<file path="config.mk">
export PLATFORM = ihp-sg13g2
export DESIGN_NAME = tabby_event_ctrl
export DESIGN_NICKNAME = d
export VERILOG_FILES = /design/src/rtl/tabby_evt_pkg.sv /design/src/rtl/tabby_evt_sync.sv /design/src/rtl/tabby_event_ctrl.sv
export SDC_FILE = /design/constraint.sdc
export NUM_CORES = 1
export LEC_CHECK = 0
export ABC_AREA = 0
export BUFFER_PORTS_ARGS = -buffer_cell sg13g2_buf_1
export CORE_ASPECT_RATIO = 2
export CORE_UTILIZATION = 60
export DETAILED_ROUTE_END_ITERATION = 8
export GPL_TIMING_DRIVEN = 0
export PLACE_DENSITY = 0.87
export SETUP_SLACK_MARGIN = 0.15
export SYNTH_ARGS = -nofsm -noshare
export SYNTH_HDL_FRONTEND = slang
export SYNTH_SLANG_ARGS = --single-unit
</file>
<file path="constraint.sdc">
create_clock -name q_clock -period 6.21 [get_ports q_clock]
set_input_delay 0 -clock q_clock [delete_from_list [all_inputs] [get_ports q_clock]]
set_output_delay 0 -clock q_clock [all_outputs]
set_load 0.02 [all_outputs]
</file>
<file path="src/rtl/tabby_evt_pkg.sv">
// Shared definitions for the tabby event controller: register map,
// version word and read-FSM states.
package tabby_evt_pkg;

  localparam int unsigned REG_RAW     = 0;
  localparam int unsigned REG_PEND    = 1;
  localparam int unsigned REG_MASK    = 2;
  localparam int unsigned REG_IRQ     = 3;
  localparam int unsigned REG_MODE    = 4;
  localparam int unsigned REG_FORCE   = 5;
  localparam int unsigned REG_SCRATCH = 6;
  localparam int unsigned REG_VERSION = 7;

  localparam logic [31:0] VERSION = 32'h0001_000A;

  typedef enum logic [1:0] {
    IDLE,
    RD1,
    RD2
  } rd_state_e;

  // Expands the four Avalon byte enables into a 32-bit bit mask.
  function automatic logic [31:0] byte_mask(input logic [3:0] be);
    return {{8{be[3]}}, {8{be[2]}}, {8{be[1]}}, {8{be[0]}}};
  endfunction

endpackage

</file>
<file path="src/rtl/tabby_evt_sync.sv">
// Brings asynchronous event lines into q_clock through two flops and
// delays them once more so rising edges can be detected.
module tabby_evt_sync #(
  parameter int NUM_EVENTS = 10
) (
  input  logic                  q_clock,
  input  logic                  q_reset,
  input  logic [NUM_EVENTS-1:0] evt_i,
  output logic [NUM_EVENTS-1:0] raw_o,
  output logic [NUM_EVENTS-1:0] rise_o
);

  logic [NUM_EVENTS-1:0] meta_q;
  logic [NUM_EVENTS-1:0] sync_q;
  logic [NUM_EVENTS-1:0] dly_q;

  always_ff @(posedge q_clock or posedge q_reset) begin
    if (q_reset) begin
      meta_q <= '0;
      sync_q <= '0;
      dly_q  <= '0;
    end else begin
      meta_q <= evt_i;
      sync_q <= meta_q;
      dly_q  <= sync_q;
    end
  end

  assign raw_o  = sync_q;
  assign rise_o = sync_q & ~dly_q;

endmodule

</file>
<file path="src/rtl/tabby_event_ctrl.sv">
// Avalon-MM event/interrupt controller: latches synchronized events as
// pending bits, masks them into a registered irq vector, fixed-latency reads.
module tabby_event_ctrl
  import tabby_evt_pkg::*;
#(
  parameter int                    NUM_EVENTS = 10,
  parameter int                    ADDR_W     = 3,
  parameter logic [NUM_EVENTS-1:0] RESET_MASK = '0
) (
  input  logic                  q_clock,
  input  logic                  q_reset,
  input  logic [ADDR_W-1:0]     avs_address,
  input  logic [31:0]           avs_writedata,
  input  logic [3:0]            avs_byteenable,
  input  logic                  avs_write,
  input  logic                  avs_read,
  output logic [31:0]           avs_readdata,
  output logic                  avs_readdatavalid,
  output logic                  avs_waitrequest,
  input  logic [NUM_EVENTS-1:0] evt_in,
  output logic [NUM_EVENTS-1:0] irq_out,
  output logic                  irq_any
);

  rd_state_e             state_q, state_d;
  logic [ADDR_W-1:0]     raddr_q, raddr_d;
  logic [31:0]           rdata_q, rdata_d;
  logic                  rvalid_q, rvalid_d;
  logic [NUM_EVENTS-1:0] pend_q, pend_d;
  logic [NUM_EVENTS-1:0] mask_q, mask_d;
  logic [NUM_EVENTS-1:0] mode_q, mode_d;
  logic [31:0]           scratch_q, scratch_d;
  logic [NUM_EVENTS-1:0] irq_q;
  logic                  irq_any_q;

  logic [NUM_EVENTS-1:0] raw, rise, hw_set, clr, frc;
  logic [31:0]           bm, wmask, wr_addr, rd_addr;
  logic                  rd_acc, wr_acc;

  tabby_evt_sync #(.NUM_EVENTS(NUM_EVENTS)) u_sync (
    .q_clock (q_clock),
    .q_reset (q_reset),
    .evt_i   (evt_in),
    .raw_o   (raw),
    .rise_o  (rise)
  );

  // A simultaneous read and write lets the read go first; the write sees
  // waitrequest during RD1 and lands afterwards.
  always_comb begin
    state_d   = state_q;
    raddr_d   = raddr_q;
    rdata_d   = rdata_q;
    rvalid_d  = 1'b0;
    mask_d    = mask_q;
    mode_d    = mode_q;
    scratch_d = scratch_q;
    clr       = '0;
    frc       = '0;

    avs_waitrequest = (state_q == RD1);
    rd_acc  = avs_read & ~avs_waitrequest;
    wr_acc  = avs_write & ~avs_waitrequest & ~avs_read;
    bm      = byte_mask(avs_byteenable);
    wmask   = avs_writedata & bm;
    wr_addr = 32'(avs_address);
    rd_addr = 32'(raddr_q);

    if (rd_acc) raddr_d = avs_address;

    case (state_q)
      IDLE: if (rd_acc) state_d = RD1;
      RD1: begin
        state_d  = RD2;
        rvalid_d = 1'b1;
        case (rd_addr)
          REG_RAW:     rdata_d = 32'(raw);
          REG_PEND:    rdata_d = 32'(pend_q);
          REG_MASK:    rdata_d = 32'(mask_q);
          REG_IRQ:     rdata_d = 32'(pend_q & mask_q);
          REG_MODE:    rdata_d = 32'(mode_q);
          REG_SCRATCH: rdata_d = scratch_q;
          REG_VERSION: rdata_d = {VERSION[31:8], 8'(NUM_EVENTS)};
          default:     rdata_d = '0;
        endcase
      end
      RD2:     state_d = rd_acc ? RD1 : IDLE;
      default: state_d = IDLE;
    endcase

    if (wr_acc) begin
      case (wr_addr)
        REG_PEND:    clr       = wmask[NUM_EVENTS-1:0];
        REG_MASK:    mask_d    = (mask_q & ~bm[NUM_EVENTS-1:0]) | wmask[NUM_EVENTS-1:0];
        REG_MODE:    mode_d    = (mode_q & ~bm[NUM_EVENTS-1:0]) | wmask[NUM_EVENTS-1:0];
        REG_FORCE:   frc       = wmask[NUM_EVENTS-1:0];
        REG_SCRATCH: scratch_d = (scratch_q & ~bm) | wmask;
        default:     ;
      endcase
    end

    // Hardware set is OR-ed after the clear so it wins a same-cycle W1C.
    hw_set = (rise & ~mode_q) | (raw & mode_q);
    pend_d = (pend_q & ~clr) | hw_set | frc;
  end

  always_ff @(posedge q_clock or posedge q_reset) begin
    if (q_reset) begin
      state_q   <= IDLE;
      raddr_q   <= '0;
      rdata_q   <= '0;
      rvalid_q  <= 1'b0;
      pend_q    <= '0;
      mask_q    <= RESET_MASK;
      mode_q    <= '0;
      scratch_q <= '0;
      irq_q     <= '0;
      irq_any_q <= 1'b0;
    end else begin
      state_q   <= state_d;
      raddr_q   <= raddr_d;
      rdata_q   <= rdata_d;
      rvalid_q  <= rvalid_d;
      pend_q    <= pend_d;
      mask_q    <= mask_d;
      mode_q    <= mode_d;
      scratch_q <= scratch_d;
      irq_q     <= pend_d & mask_d;
      irq_any_q <= |(pend_d & mask_d);
    end
  end

  assign avs_readdata      = rdata_q;
  assign avs_readdatavalid = rvalid_q;
  assign irq_out           = irq_q;
  assign irq_any           = irq_any_q;

endmodule

</file>
After elaboration in Yosys (flattened, before gate mapping)
Cells that the tools add are included.
{"block": "word_totals", "regBits": 141, "out_inout_bits": 45}
{"block": "op_classes", "n_eq_ne": 14, "n_mux": 11, "bitwise_logic": 26, "reduce_logical": 5}
{"operator": "one-hot mux 32 bit (7 select lines)", "count": 1}
{"operator": "bitwise AND 10 bit", "count": 8}
{"operator": "bitwise AND 32 bit", "count": 2}
{"operator": "two-way mux 10 bit", "count": 6}
{"operator": "OR 10 bit", "count": 5}
{"operator": "inverter 10 bit", "count": 4}
{"operator": "inverter 32 bit", "count": 1}
{"operator": "OR 32 bit", "count": 1}
{"operator": "equality test 3 bit, second input constant", "count": 6}
{"operator": "OR reduction 10 bit", "count": 1}
{"operator": "equality test 3 x 2 -> 1 bit, second input constant", "count": 3}
{"operator": "equality test 3 x 1 -> 1 bit, second input constant", "count": 2}
{"operator": "one-hot mux 2 bit (3 select lines)", "count": 1}
{"operator": "AND reduction 2 bit", "count": 2}
{"operator": "bitwise AND 1 bit", "count": 3}
{"operator": "zero test 3 bit", "count": 1}
{"operator": "equality test 2 x 1 -> 1 bit, second input constant", "count": 1}
{"operator": "equality test 2 bit, second input constant", "count": 1}
{"operator": "zero test 2 bit", "count": 1}
{"operator": "two-way mux 1 bit", "count": 2}
{"operator": "two-way mux 2 bit", "count": 1}
{"operator": "!= test 2 bit, second input constant", "count": 1}
{"operator": "inverter 1 bit", "count": 2}

Longest topological paths before layout
Gate-level depths: netlist of the first run.
{"block": "logic_depth", "depth_word": 11, "depth_mapped": 9, "depth_no_buf": 7}

Hierarchy
Synthesis of the first run repeated with hierarchy kept, for this count alone.
{"block": "unflattened", "cells_unflattened": 476, "area_unflattened_um2": 10791.0}
{"mod": "tabby_event_ctrl", "instances": 1, "cells_each": 435, "area_each_um2": 9188.9, "seq_area_each_um2": 5437.8}
{"mod": "tabby_evt_sync", "instances": 1, "cells_each": 41, "area_each_um2": 1602.1, "seq_area_each_um2": 1469.7}

Least setup slack after synthesis of the first run
Ideal clock, no wire load.
{"block": "synth_timing", "path_kind": "register to register", "startpoint": "register state_q[1]", "endpoint": "register irq_any_q (netlist: irq_any)", "arrival_ps": 1048, "path_slack_ps": 5034, "path_stages_with_launch": 10, "synth_period_minus_slack_ps": 1176, "cell_sequence": "dfrbpq_1 > nand2b_2 > buf_8 > inv_8 > nor4_2 > buf_8 > and3_1 > nor3_2 > nor4_2 > nand3_1"}
{"block": "synth_via", "elab_chain_cells": 11, "word_cells_on_any_way": 13, "classes_between": "1 x eq/ne; 3 x mux; 8 x bitwise; 1 x reduce/logical"}
{"item": "from (decl)", "line_no": "tabby_event_ctrl.sv:25", "source": "rd_state_e state_q, state_d;"}
{"item": "from (signal assigned)", "line_no": "tabby_event_ctrl.sv:120", "source": "state_q <= state_d;"}
{"item": "equality test 2 x 1 -> 1 bit (*)", "line_no": "tabby_event_ctrl.sv:61", "source": "avs_waitrequest = (state_q == RD1);"}
{"item": "inverter 1 bit (*)", "line_no": "tabby_event_ctrl.sv:63", "source": "wr_acc = avs_write & ~avs_waitrequest & ~avs_read;"}
{"item": "bitwise AND 1 bit (*) (2 in a row)", "line_no": "tabby_event_ctrl.sv:63"}
{"item": "two-way mux 10 bit", "line_no": "tabby_event_ctrl.sv:91", "source": "if (wr_acc) begin"}
{"item": "inverter 10 bit", "line_no": "tabby_event_ctrl.sv:104", "source": "pend_d = (pend_q & ~clr) | hw_set | frc;"}
{"item": "bitwise AND 10 bit", "line_no": "tabby_event_ctrl.sv:104"}
{"item": "OR 10 bit (2 in a row)", "line_no": "tabby_event_ctrl.sv:104"}
{"item": "bitwise AND 10 bit (*)", "line_no": "tabby_event_ctrl.sv:129", "source": "irq_any_q <= |(pend_d & mask_d);"}
{"item": "OR reduction 10 bit (*)", "line_no": "tabby_event_ctrl.sv:129"}
{"item": "to (signal assigned)", "line_no": "tabby_event_ctrl.sv:129"}
{"item": "to (decl)", "line_no": "tabby_event_ctrl.sv:34", "source": "logic irq_any_q;"}
Every way passes the cells marked *; elsewhere a longest branch is shown, timed or not.
A chain may end at the register's enable or synchronous reset.

Worst setup path in the final report of the first run
Same ends and word-level chain as after synthesis.

==> results of run 1 <==
power breakdown:
part | switching, mW | total, mW | internal [mW]
Sequential | 0.0423 | 1.40 | 1.35
Clock | 0.343 | 1.11 | 0.769
Combinational | 0.146 | 0.251 | 0.105
layout make-up:
type                            instances  area (sq um)  area share, %
Multi-Input combinational cell        270          3110           22.4
Timing Repair Buffer                  183          1750           12.6
Buffer                                 25           258           1.85
Inverter                               52           298           2.14
Sequential cell                       141          6910           49.7
Clock buffer                           49          1500           10.8
Clock inverter                         13          70.8          0.509
per-stage QoR:
step	utilization, %	hold WS [ns]	worst slack (ns)	power (mW)
floorplan	-	0.0322	3.60	1.54
global placement	65.0	0.0836	2.89	1.61
detailed placement	66.7	0.0838	4.47	1.62
CTS	80.2	0.0176	4.45	2.74
global route	80.2	0.0443	4.31	2.82
finish	80.2	0.0427	4.40	2.76
kinds of logic (layout without fill, tap and decap cells):
group	after synthesis	after routing	share of synthesized area [%]
and+or+nand+nor	115	115	9.90
AOI/OAI and AO/OA	99	99	9.54
muxes	56	56	9.99
DFF	141	141	65.3
buffers and inverters	77	322	5.25
sequential cells by signal (all words and copies together), names as in the netlist:
register,cells
avs_readdata,32
scratch_q,32
irq_out,10
mask_q,10
mode_q,10
pend_q,10
u_sync.dly_q,10
u_sync.meta_q,10
u_sync.raw_o,10
raddr_q,3
state_q,2
avs_readdatavalid,1
irq_any,1
routing by layer:
layer,GRT usage [%],wire [um]
Metal2,37.3,14300
Metal3,15.0,9020
Metal4,3.92,4000
Metal5,0,52
worst max-delay path, delay by kind of cell, from the launching register on:
| family | cells | cell delay (ns) |
|---|---|---|
| buffers and inverters | 4 | 0.48 |
| flip-flops | 1 | 0.17 |
| AO/OA/AOI/OAI | 1 | 0.13 |
| AND/OR/NAND/NOR | 5 | 0.90 |
cell usage after synthesis, drive strengths merged:
| cell type | n | share of area, % |
|---|---|---|
| o21ai | 35 | 3.0 |
| nor4 | 8 | 1.1 |
| nand2b | 7 | 0.70 |
| nand4 | 7 | 0.72 |
| buf | 25 | 2.4 |
| nand3 | 15 | 1.3 |
| nand2 | 35 | 2.4 |
| and2 | 12 | 1.0 |
| mux2 | 54 | 9.3 |
| nor2b | 5 | 0.43 |
| a22oi | 37 | 3.8 |
| dfrbpq | 141 | 65 |
| inv | 52 | 2.8 |
| a21oi | 18 | 1.5 |
| nor2 | 16 | 1.1 |
| and3 | 2 | 0.24 |
| mux4 | 2 | 0.72 |
| a221oi | 7 | 0.96 |
| nor3 | 8 | 0.82 |
| a21o | 2 | 0.24 |
worst max path at each step:
| stage | start | to | slack, ns | cells past startpoint |
|---|---|---|---|---|
| final | state_q[1]$_DFFE_PP0P_ | irq_any$_DFF_PP0_ | 4.40 | 10 |
| after global routing | state_q[1]$_DFFE_PP0P_ | irq_any$_DFF_PP0_ | 4.31 | 10 |
| after CTS | state_q[1]$_DFFE_PP0P_ | irq_any$_DFF_PP0_ | 4.45 | 10 |
| after detailed placement | state_q[1]$_DFFE_PP0P_ | irq_any$_DFF_PP0_ | 4.47 | 10 |
| after global placement | q_reset | u_sync.raw_o[0]$_DFF_PP0_ | 2.89 | 2 |
| after floorplan | q_reset | avs_readdata[0]$_DFFE_PP0P_ | 3.60 | 1 |
what timing repair did:
item | in CTS | in global routing
gates resized for setup | 0 | 0
setup buffers | 0 | 0
hold endpoints to repair | 80 | 0
hold buffers | 46 | 0
==> results.yml, run 1 <==
outcome:
  status: "finished, violations left"
  violations: "max-fanout violations"
clock_tree:
  insertion_delay_ns: 0.37
  cts-htree-levels: 5
  cts_buffers: 49
  clockRootBuffer: "buf_8"
  clock-sinks: 141
  clkTransAtPathRegs_ns: 0.03
  cts_tree: "done"
  cts_buffer_depth: 3
setup_path:
  worstPathMaxFanout: 8
  critPathKind: "register to register"
  max_stage_delay_ns: 0.30
  rrSetupSlack_ns: 4.40
  worstPathRequired_ns: 6.44
  slowest_stage: "nor4_2"
  path_cells: "nand2b_2 > buf_8 > inv_8 > nor4_2 > buf_8 > buf_1 > and2_1 > a221oi_1 > nor4_2 > nand3_1"
  worstSetupStartpointType: "register"
  reg2reg_to: "irq_any$_DFF_PP0_"
  arrival_ns: 2.04
  cp-end-kind: "register"
  r2r-start: "state_q[1]$_DFFE_PP0P_"
  r2r_cells: 10
global_routing:
  grt_pass1_wl_mm: 40.6
  grt-ovfl-total: 0
  antenna_found_initial: 0
  grt_use_total_pct: 13.4
  grt_max_degree: 17
  first_global_vias: 5120
synth:
  syn_area_sq_mm: 0.0106
  synth.net_count: 541
  yosysWarnings: 1
  synthDistinctLibCells: 29
  avgSynthCellArea_sq_um: 21.7
  synth_seq_cells: 141
  yosysSeqAreaShare_pct: 65.3
  synth_cells: 488
sta:
  setup_tns_ns: 0
  tightest_slew_ns: 0.345
  min_period_over_period_pct: 29.2
  rsz0062_at_grt: "false"
  hold_viol: 0
  drv_fanout: 1
  min_period_ns: 1.81
  finalClockSkew_ns: 0.00808
  setup_viol: 0
  finalMaxSlewViolations: 0
  timing.fmax_ghz: 0.551
  slew_headroom_pct: 86.2
die:
  n_tap_cell: 0
  rows: 49
  die_area_sq_mm: 0.0287
  die_h_um: 223
  start_util_pct: 61.0
  ios: 98
  die_w_um: 129
  core_sq_mm: 0.0173
layout:
  fin_cells: 733
  layout_commonest_cell: "buf_1"
  layout_common_cells: "buf_1 (150), dfrbpq_1 (141), inv_1 (63), mux2_1 (54), dlygate4sd3_1 (46)"
  fin_nets: 775
  antenna_cells: 0
  postLayoutCellArea_sq_mm: 0.0139
  syn_to_final_growth_pct: 31.4
  n_fill_cell: 561
  drive_above_1_share_pct: 9.69
drt:
  antenna_left: 0
  wl_mm: 27.4
  via_count: 5175
  drtIter0Drc: 451
  vias_per_cell: 7.06
  first_pass_iters: 5
  post-route-drc-count: 0
  routedWlPerCell_um: 37.3
placed_design:
  port_buffers: 95
  dpl.cell_count: 625
  hpwl_mm: 17.5
  place_congestion: 0.555
  placed_cell_area_sq_mm: 0.0116
power:
  powerDensity_mw_per_mm2: 199
  ir_drop_mv: 1.57
  p_leak_nw: 352
worst_hold_path:
  hold_path.class: "input pin to register"
  hold_start: "avs_byteenable[0]"
  holdPathEnd: "mask_q[3]$_DFF_PP0_"
  worstHoldPathCells: 4
run:
  drv_cap: 0
Note: power is estimated with default switching activity, not from simulation.
==> run 2: changes to the inputs <==
--- a/config.mk
+++ b/config.mk
@@ -5,13 +5,13 @@
 export SDC_FILE = /design/constraint.sdc
 export NUM_CORES = 1
 export LEC_CHECK = 0
-export ABC_AREA = 0
+export ABC_AREA = 1
 export BUFFER_PORTS_ARGS = -buffer_cell sg13g2_buf_1
 export CORE_ASPECT_RATIO = 2
-export CORE_UTILIZATION = 60
+export CORE_UTILIZATION = 56
 export DETAILED_ROUTE_END_ITERATION = 8
 export GPL_TIMING_DRIVEN = 0
-export PLACE_DENSITY = 0.87
+export PLACE_DENSITY = 0.82
 export SETUP_SLACK_MARGIN = 0.15
 export SYNTH_ARGS = -nofsm -noshare
 export SYNTH_HDL_FRONTEND = slang
==> constraint.sdc (replaced) <==
create_clock -name q_clock -period 1.8 [get_ports q_clock]
set_input_delay 0 -clock q_clock [delete_from_list [all_inputs] [get_ports q_clock]]
set_output_delay 0 -clock q_clock [all_outputs]
set_load 0.02 [all_outputs]
==> run 2 against run 1 <==
  * The run still ends with max-fanout violations unresolved
  * Combinational power rose to 7.1 times the previous value
  * Sequential power rose to 3.8 times the previous value
  * Critical path depth did not move
  * Count of clock-buffer cells in the layout did not move
  * Critical path type unchanged
  * Largest cell class unchanged
==> results.yml, run 2 <==
sta:
  min_period_over_period_pct: 85.5
  finalClockSkew_ns: 0.00714
  timing.fmax_ghz: 0.650
  drv_fanout: 1
  layout_setup_ws_ns: 0.262
  rsz0062_at_grt: "false"
  setup_viol: 0
  finalMaxSlewViolations: 0
  hold_viol: 0
  setup_tns_ns: 0
  slew_headroom_pct: 84.1
  tightest_slew_ns: 0.399
  min_period_ns: 1.54
drt:
  metal3WireLength_mm: 9.19
  post-route-drc-count: 0
  via_count: 5241
  routedWlPerCell_um: 29.4
  vias_per_cell: 6.28
  wl_metal2_mm: 12.9
  antenna_left: 0
  wl_metal4_mm: 2.39
  drtIter0Drc: 489
  first_pass_iters: 5
  wl_mm: 24.5
layout:
  fin_nets: 876
  layout_common_cells: "buf_1 (144), dfrbpq_1 (141), inv_1 (99), nand2_1 (85), o21ai_1 (70)"
  layout_commonest_cell: "buf_1"
  drive_above_1_share_pct: 11.8
  syn_to_final_growth_pct: 31.5
  antenna_cells: 0
  fin_cells: 834
  final_util_pct: 75.5
placed_design:
  hpwl_mm: 17.8
  pre_cts_ws_ns: 0.102
  place_congestion: 0.538
  dpl.cell_count: 719
  port_buffers: 94
setup_path:
  critPathKind: "register to register"
  worstSetupStartpointType: "register"
  cp-end-kind: "register"
  rrSetupSlack_ns: 0.26
  r2r_cells: 10
  reg2reg_to: "avs_readdata[1]$_DFFE_PP0P_"
  arrival_ns: 1.77
  worstPathRequired_ns: 2.03
  r2r-start: "raddr_q[1]$_DFFE_PP0P_"
  critPathLaunch: "raddr_q[1]$_DFFE_PP0P_"
  worstPathMaxFanout: 8
worst_hold_path:
  hold_path.class: "input pin to register"
  hold_start: "avs_byteenable[3]"
  holdPathEnd: "scratch_q[31]$_DFFE_PP0P_"
  worstHoldPathCells: 4
die:
  core_sq_mm: 0.0188
  start_util_pct: 57.4
  die_area_sq_mm: 0.0308
  rows: 51
  die_h_um: 231
  n_tap_cell: 0
  die_w_um: 133
  ios: 98
clock_tree:
  cts-htree-levels: 5
  cts_buffer_depth: 3
  cts_buffers: 49
  clockRootBuffer: "buf_8"
  clkTransAtPathRegs_ns: 0.03
  cts_tree: "done"
  insertion_delay_ns: 0.36
  clock-sinks: 141
synth:
  avgSynthCellArea_sq_um: 18.4
  synth_seq_cells: 141
  synth_area_leaders: "dfrbpq_1 (64%), o21ai_1 (5.9%), nand2_1 (5.8%), inv_1 (4.6%), mux2_1 (3.7%)"
  yosys.area.top_type: "dfrbpq_1"
  synth_cells: 585
  netlist_top_cells_count: "dfrbpq_1 (141), inv_1 (91), nand2_1 (86)"
  yosysMostFrequentCell: "dfrbpq_1"
  yosysWarnings: 1
  synthDistinctLibCells: 25
  synth.net_count: 638
  yosysSeqAreaShare_pct: 64.0
  synth_top_area_share_pct: 64.0
  synth_ff_type: "dfrbpq_1"
  syn_area_sq_mm: 0.0108
outcome:
  violations: "max-fanout violations"
  status: "finished, violations left"
global_routing:
  grt_max_degree: 17
  antenna_found_initial: 0
  grt_use_total_pct: 11.1
  first_global_vias: 5287
  grt-ovfl-total: 0
  grt_pass1_wl_mm: 37.8
power:
  p_leak_nw: 413
  ir_drop_mv: 9.81
  powerDensity_mw_per_mm2: 770
  p_total_mw: 10.9
run:
  drv_cap: 0
## run 2: cell count changes after synthesis, sizes merged, moves of 5 or more
cell,delta
nor2b,+5
and2,-12
nand3,+29
o21ai,+35
nand4,-5
nand2,+68
nor2,+11
mux2,-32
a22oi,-28
inv,+40
## run 2: area by class of cell
cell class	instances	area, sq um
Buffer	22	263
Inverter	92	512
Multi-Input combinational cell	330	3120
Timing Repair Buffer	187	1810
Clock buffer	49	1500
Sequential cell	141	6910
Fill cell	737	4590
Clock inverter	13	70.8
## run 2: power breakdown
part           switching, mW  total, mW  internal, mW
clock                   1.13       3.78          2.65
sequential             0.247       5.37          5.12
combinational           1.15       1.78         0.622
total                   2.53       10.9          8.40
## run 2: cells by family (layout without fill, tap and decap cells)
kind of cell	after synthesis	count (layout)	synth area share (%)
simple gates	206	206	16.3
flops	141	141	64.0
buf+inv	114	363	7.10
compound gates	102	102	8.93
mux	22	22	3.70
## run 2: how the worst max path moves through the flow
stage / to
after floorplan: avs_readdata[0]$_DFFE_PP0P_
after global routing: avs_readdata[4]$_DFFE_PP0P_
after CTS: mode_q[2]$_DFFE_PP0P_
final: avs_readdata[1]$_DFFE_PP0P_
after detailed placement: scratch_q[0]$_DFFE_PP0P_
after global placement: avs_readdata[11]$_DFFE_PP0P_
## run 2: routing by layer
metal	global-route usage [%]	part of all wire [%]
Metal2	30.1	53
Metal3	14.5	37
Metal4	1.84	9.7
Metal5	0	0.13
## run 2: critical path, cell delays in order (launching register included)
cell	delay [ns]
dfrbpq_1	0.17
buf_4	0.09
buf_1	0.21
inv_2	0.15
nor2_1	0.11
nand2_1	0.17
inv_2	0.16
nand2_1	0.10
o21ai_1	0.06
a221oi_1	0.09
a22oi_1	0.09
## run 2: per-stage QoR
step	instance area, sq um	hold slack [ns]
2_1_floorplan	10800	0.0322
3_3_place_gp	11500	0.0834
3_5_place_dp	11800	0.0854
4_1_cts	14100	0.0293
5_1_grt	14200	0.0293
6_report	14200	0.0502
## run 2: what timing repair did
| action | in CTS | in global routing |
|---|---|---|
| pin swaps | 1 | 1 |
| gates resized for setup | 1 | 9 |
| hold buffers | 49 | 0 |
| endpoints found under the setup margin | 8 | 29 |
| endpoints found under the hold margin | 80 | 0 |
| setup buffers | 1 | 3 |
==> run 3: changes to the inputs <==
--- a/config.mk
+++ b/config.mk
@@ -11,8 +11,10 @@
 export CORE_UTILIZATION = 56
 export DETAILED_ROUTE_END_ITERATION = 8
 export GPL_TIMING_DRIVEN = 0
-export PLACE_DENSITY = 0.82
+export PLACE_DENSITY = 0.81
 export SETUP_SLACK_MARGIN = 0.15
+export SKIP_CTS_REPAIR_TIMING = 1
 export SYNTH_ARGS = -nofsm -noshare
 export SYNTH_HDL_FRONTEND = slang
+export SYNTH_HIERARCHICAL = 1
 export SYNTH_SLANG_ARGS = --single-unit
==> run 3 against run 2 <==
  * The flow still finishes with violations (max-fanout violations)
  * Largest power group unchanged
  * Critical endpoint is now irq_any$_DFF_PP0_
  * Sequential cell count stayed put
  * Setup slack worse by 0.13 ns
  * Largest cell class unchanged
  * Clock power hardly changed
==> results.yml, run 3 <==
layout:
  multi_input_area_sq_mm: 0.00339
  postLayoutCellArea_sq_mm: 0.0145
  layout_common_cells: "buf_1 (154), dfrbpq_1 (141), nand2_1 (92), inv_1 (85), o21ai_1 (59)"
  final_util_pct: 74.8
  fin_nets: 908
  antenna_cells: 0
  n_fill_cell: 762
  layout_commonest_cell: "buf_1"
  ff_latch_area_sq_mm: 0.00691
  drive_above_1_share_pct: 12.0
  fin_cells: 866
  syn_to_final_growth_pct: 31.4
drt:
  vias_per_cell: 6.38
  first_pass_iters: 4
  drtIter0Drc: 461
  via_count: 5524
  wl_mm: 25.5
  antenna_left: 0
  post-route-drc-count: 0
  routedWlPerCell_um: 29.5
sta:
  hold_viol: 0
  setup_viol: 0
  finalMaxSlewViolations: 0
  tightest_slew_ns: 0.401
  min_period_over_period_pct: 92.8
  rsz0062_at_grt: "true"
  slew_headroom_pct: 84.0
  finalClockSkew_ns: 0.00663
  drv_fanout: 1
  hold_ws_ns: 0.0269
  timing.fmax_ghz: 0.599
  min_period_ns: 1.67
run:
  drv_cap: 0
synth:
  synth_top_area_share_pct: 62.8
  synth_area_leaders: "dfrbpq_1 (63%), nand2_1 (6.1%), o21ai_1 (4.9%), mux2_1 (3.8%), nand3_1 (3.7%)"
  yosysSeqAreaShare_pct: 62.8
  synth-simple-area-share_pct: 18.9
  netlist_top_cells_count: "dfrbpq_1 (141), nand2_1 (92), inv_1 (73)"
  synth.area.mux_share_pct: 3.79
  synth_compound_area_share_pct: 8.16
  synth.net_count: 663
  yosys.area.top_type: "dfrbpq_1"
  syn_area_sq_mm: 0.0110
  avgSynthCellArea_sq_um: 18.0
  synth_comb_area_leader: "simple AND/OR/NAND/NOR gates"
  synth_xor_area_share_pct: 0
  yosysMostFrequentCell: "dfrbpq_1"
  synth_ff_type: "dfrbpq_1"
  synthDistinctLibCells: 29
  synth_cells: 610
  synth_seq_cells: 141
  yosysWarnings: 4
global_routing:
  grt_max_degree: 17
  grt_pass1_wl_mm: 36.9
  grt-ovfl-total: 0
  grt_use_total_pct: 10.9
  first_global_vias: 5065
  antenna_found_initial: 0
die:
  die_h_um: 233
  core_sq_mm: 0.0193
  n_tap_cell: 0
  ios: 98
  rows: 52
  die_area_sq_mm: 0.0313
  start_util_pct: 56.9
  die_w_um: 134
setup_path:
  worstPathRequired_ns: 2.04
  critPathKind: "register to register"
  worstPathMaxFanout: 8
  arrival_ns: 1.92
  worstSetupStartpointType: "register"
  cp-end-kind: "register"
placed_design:
  place_congestion: 0.499
  dpl.cell_count: 746
  port_buffers: 94
  hpwl_mm: 18.2
  placed_cell_area_sq_mm: 0.0120
clock_tree:
  clkTransAtPathRegs_ns: 0.02
  clock-sinks: 141
  cts-htree-levels: 5
  insertion_delay_ns: 0.36
  cts_buffers: 49
  clockRootBuffer: "buf_8"
  cts_buffer_depth: 3
  cts_tree: "done"
power:
  p_total_mw: 11.0
  p_leak_nw: 434
  ir_drop_mv: 7.49
  powerDensity_mw_per_mm2: 762
outcome:
  violations: "max-fanout violations"
  status: "finished, violations left"
worst_hold_path:
  hold_path.class: "input pin to register"
-- run 3: final timing paths --
kind,startpoint,to,slack (ns),cells past startpoint
worst min-delay path,avs_write,mask_q[7]$_DFF_PP0_,0.03,7
worst max register to register,state_q[1]$_DFFE_PP0P_,irq_any$_DFF_PP0_,0.13,12
worst max-delay path,state_q[1]$_DFFE_PP0P_,irq_any$_DFF_PP0_,0.13,12
worst min register to register,u_sync/meta_q[6]$_DFF_PP0_,u_sync/raw_o[6]$_DFF_PP0_,0.19,0
max in group asynchronous,q_reset,avs_readdata[15]$_DFFE_PP0P_,0.93,6
min in group asynchronous,q_reset,u_sync/raw_o[6]$_DFF_PP0_,0.17,3
-- run 3: report_power, final --
part	total, mW	internal (mW)	switching, mW
Combinational	1.87	0.702	1.17
Sequential	5.38	5.12	0.259
Clock	3.78	2.65	1.12
Total	11.0	8.47	2.55
-- run 3: critical path, cell delays in order (launching register included) --
cell      delay, ns
dfrbpq_1       0.22
nor2_1         0.07
buf_4          0.10
nor2_2         0.13
nand3_1        0.17
buf_4          0.15
buf_1          0.17
nand2_2        0.07
nand2_2        0.06
nand2_1        0.09
nand3_1        0.18
nor2_1         0.09
nand2_1        0.05
-- run 3: kinds of logic (layout without fill, tap and decap cells) --
kind of cell | Yosys count | in the layout
AND/OR/NAND/NOR | 242 | 242
buffers and inverters | 109 | 365
multiplexers | 23 | 23
AO/OA/AOI/OAI | 95 | 95
flip-flops | 141 | 141
-- run 3: final cells by class --
type                            instances  share of cell area (%)
Sequential cell                       141                    47.8
Multi-Input combinational cell        360                    23.5
Timing Repair Buffer                  194                    13.0
Clock buffer                           49                    10.4
Inverter                               85                    3.36
Buffer                                 24                    1.53
Clock inverter                         13                   0.489
-- run 3: per-layer routing --
| metal | vias to the layer above | wire length [um] | global-route usage, % |
|---|---|---|---|
| Metal1 | 2602 | - | - |
| Metal5 | - | 8 | 0 |
| Metal4 | 4 | 2480 | 1.87 |
| Metal2 | 2609 | 13700 | 29.7 |
| Metal3 | 309 | 9380 | 13.8 |
-- run 3: metrics by stage --
| stage | worst slack (ns) | TNS (ns) |
|---|---|---|
| 2_1_floorplan | 0.620 | 0 |
| 3_3_place_gp | 0.200 | 0 |
| 3_5_place_dp | 0.0115 | 0 |
| 4_1_cts | 0.00885 | 0 |
| 5_1_grt | -0.00975 | -0.00975 |
| 6_report | 0.129 | 0 |
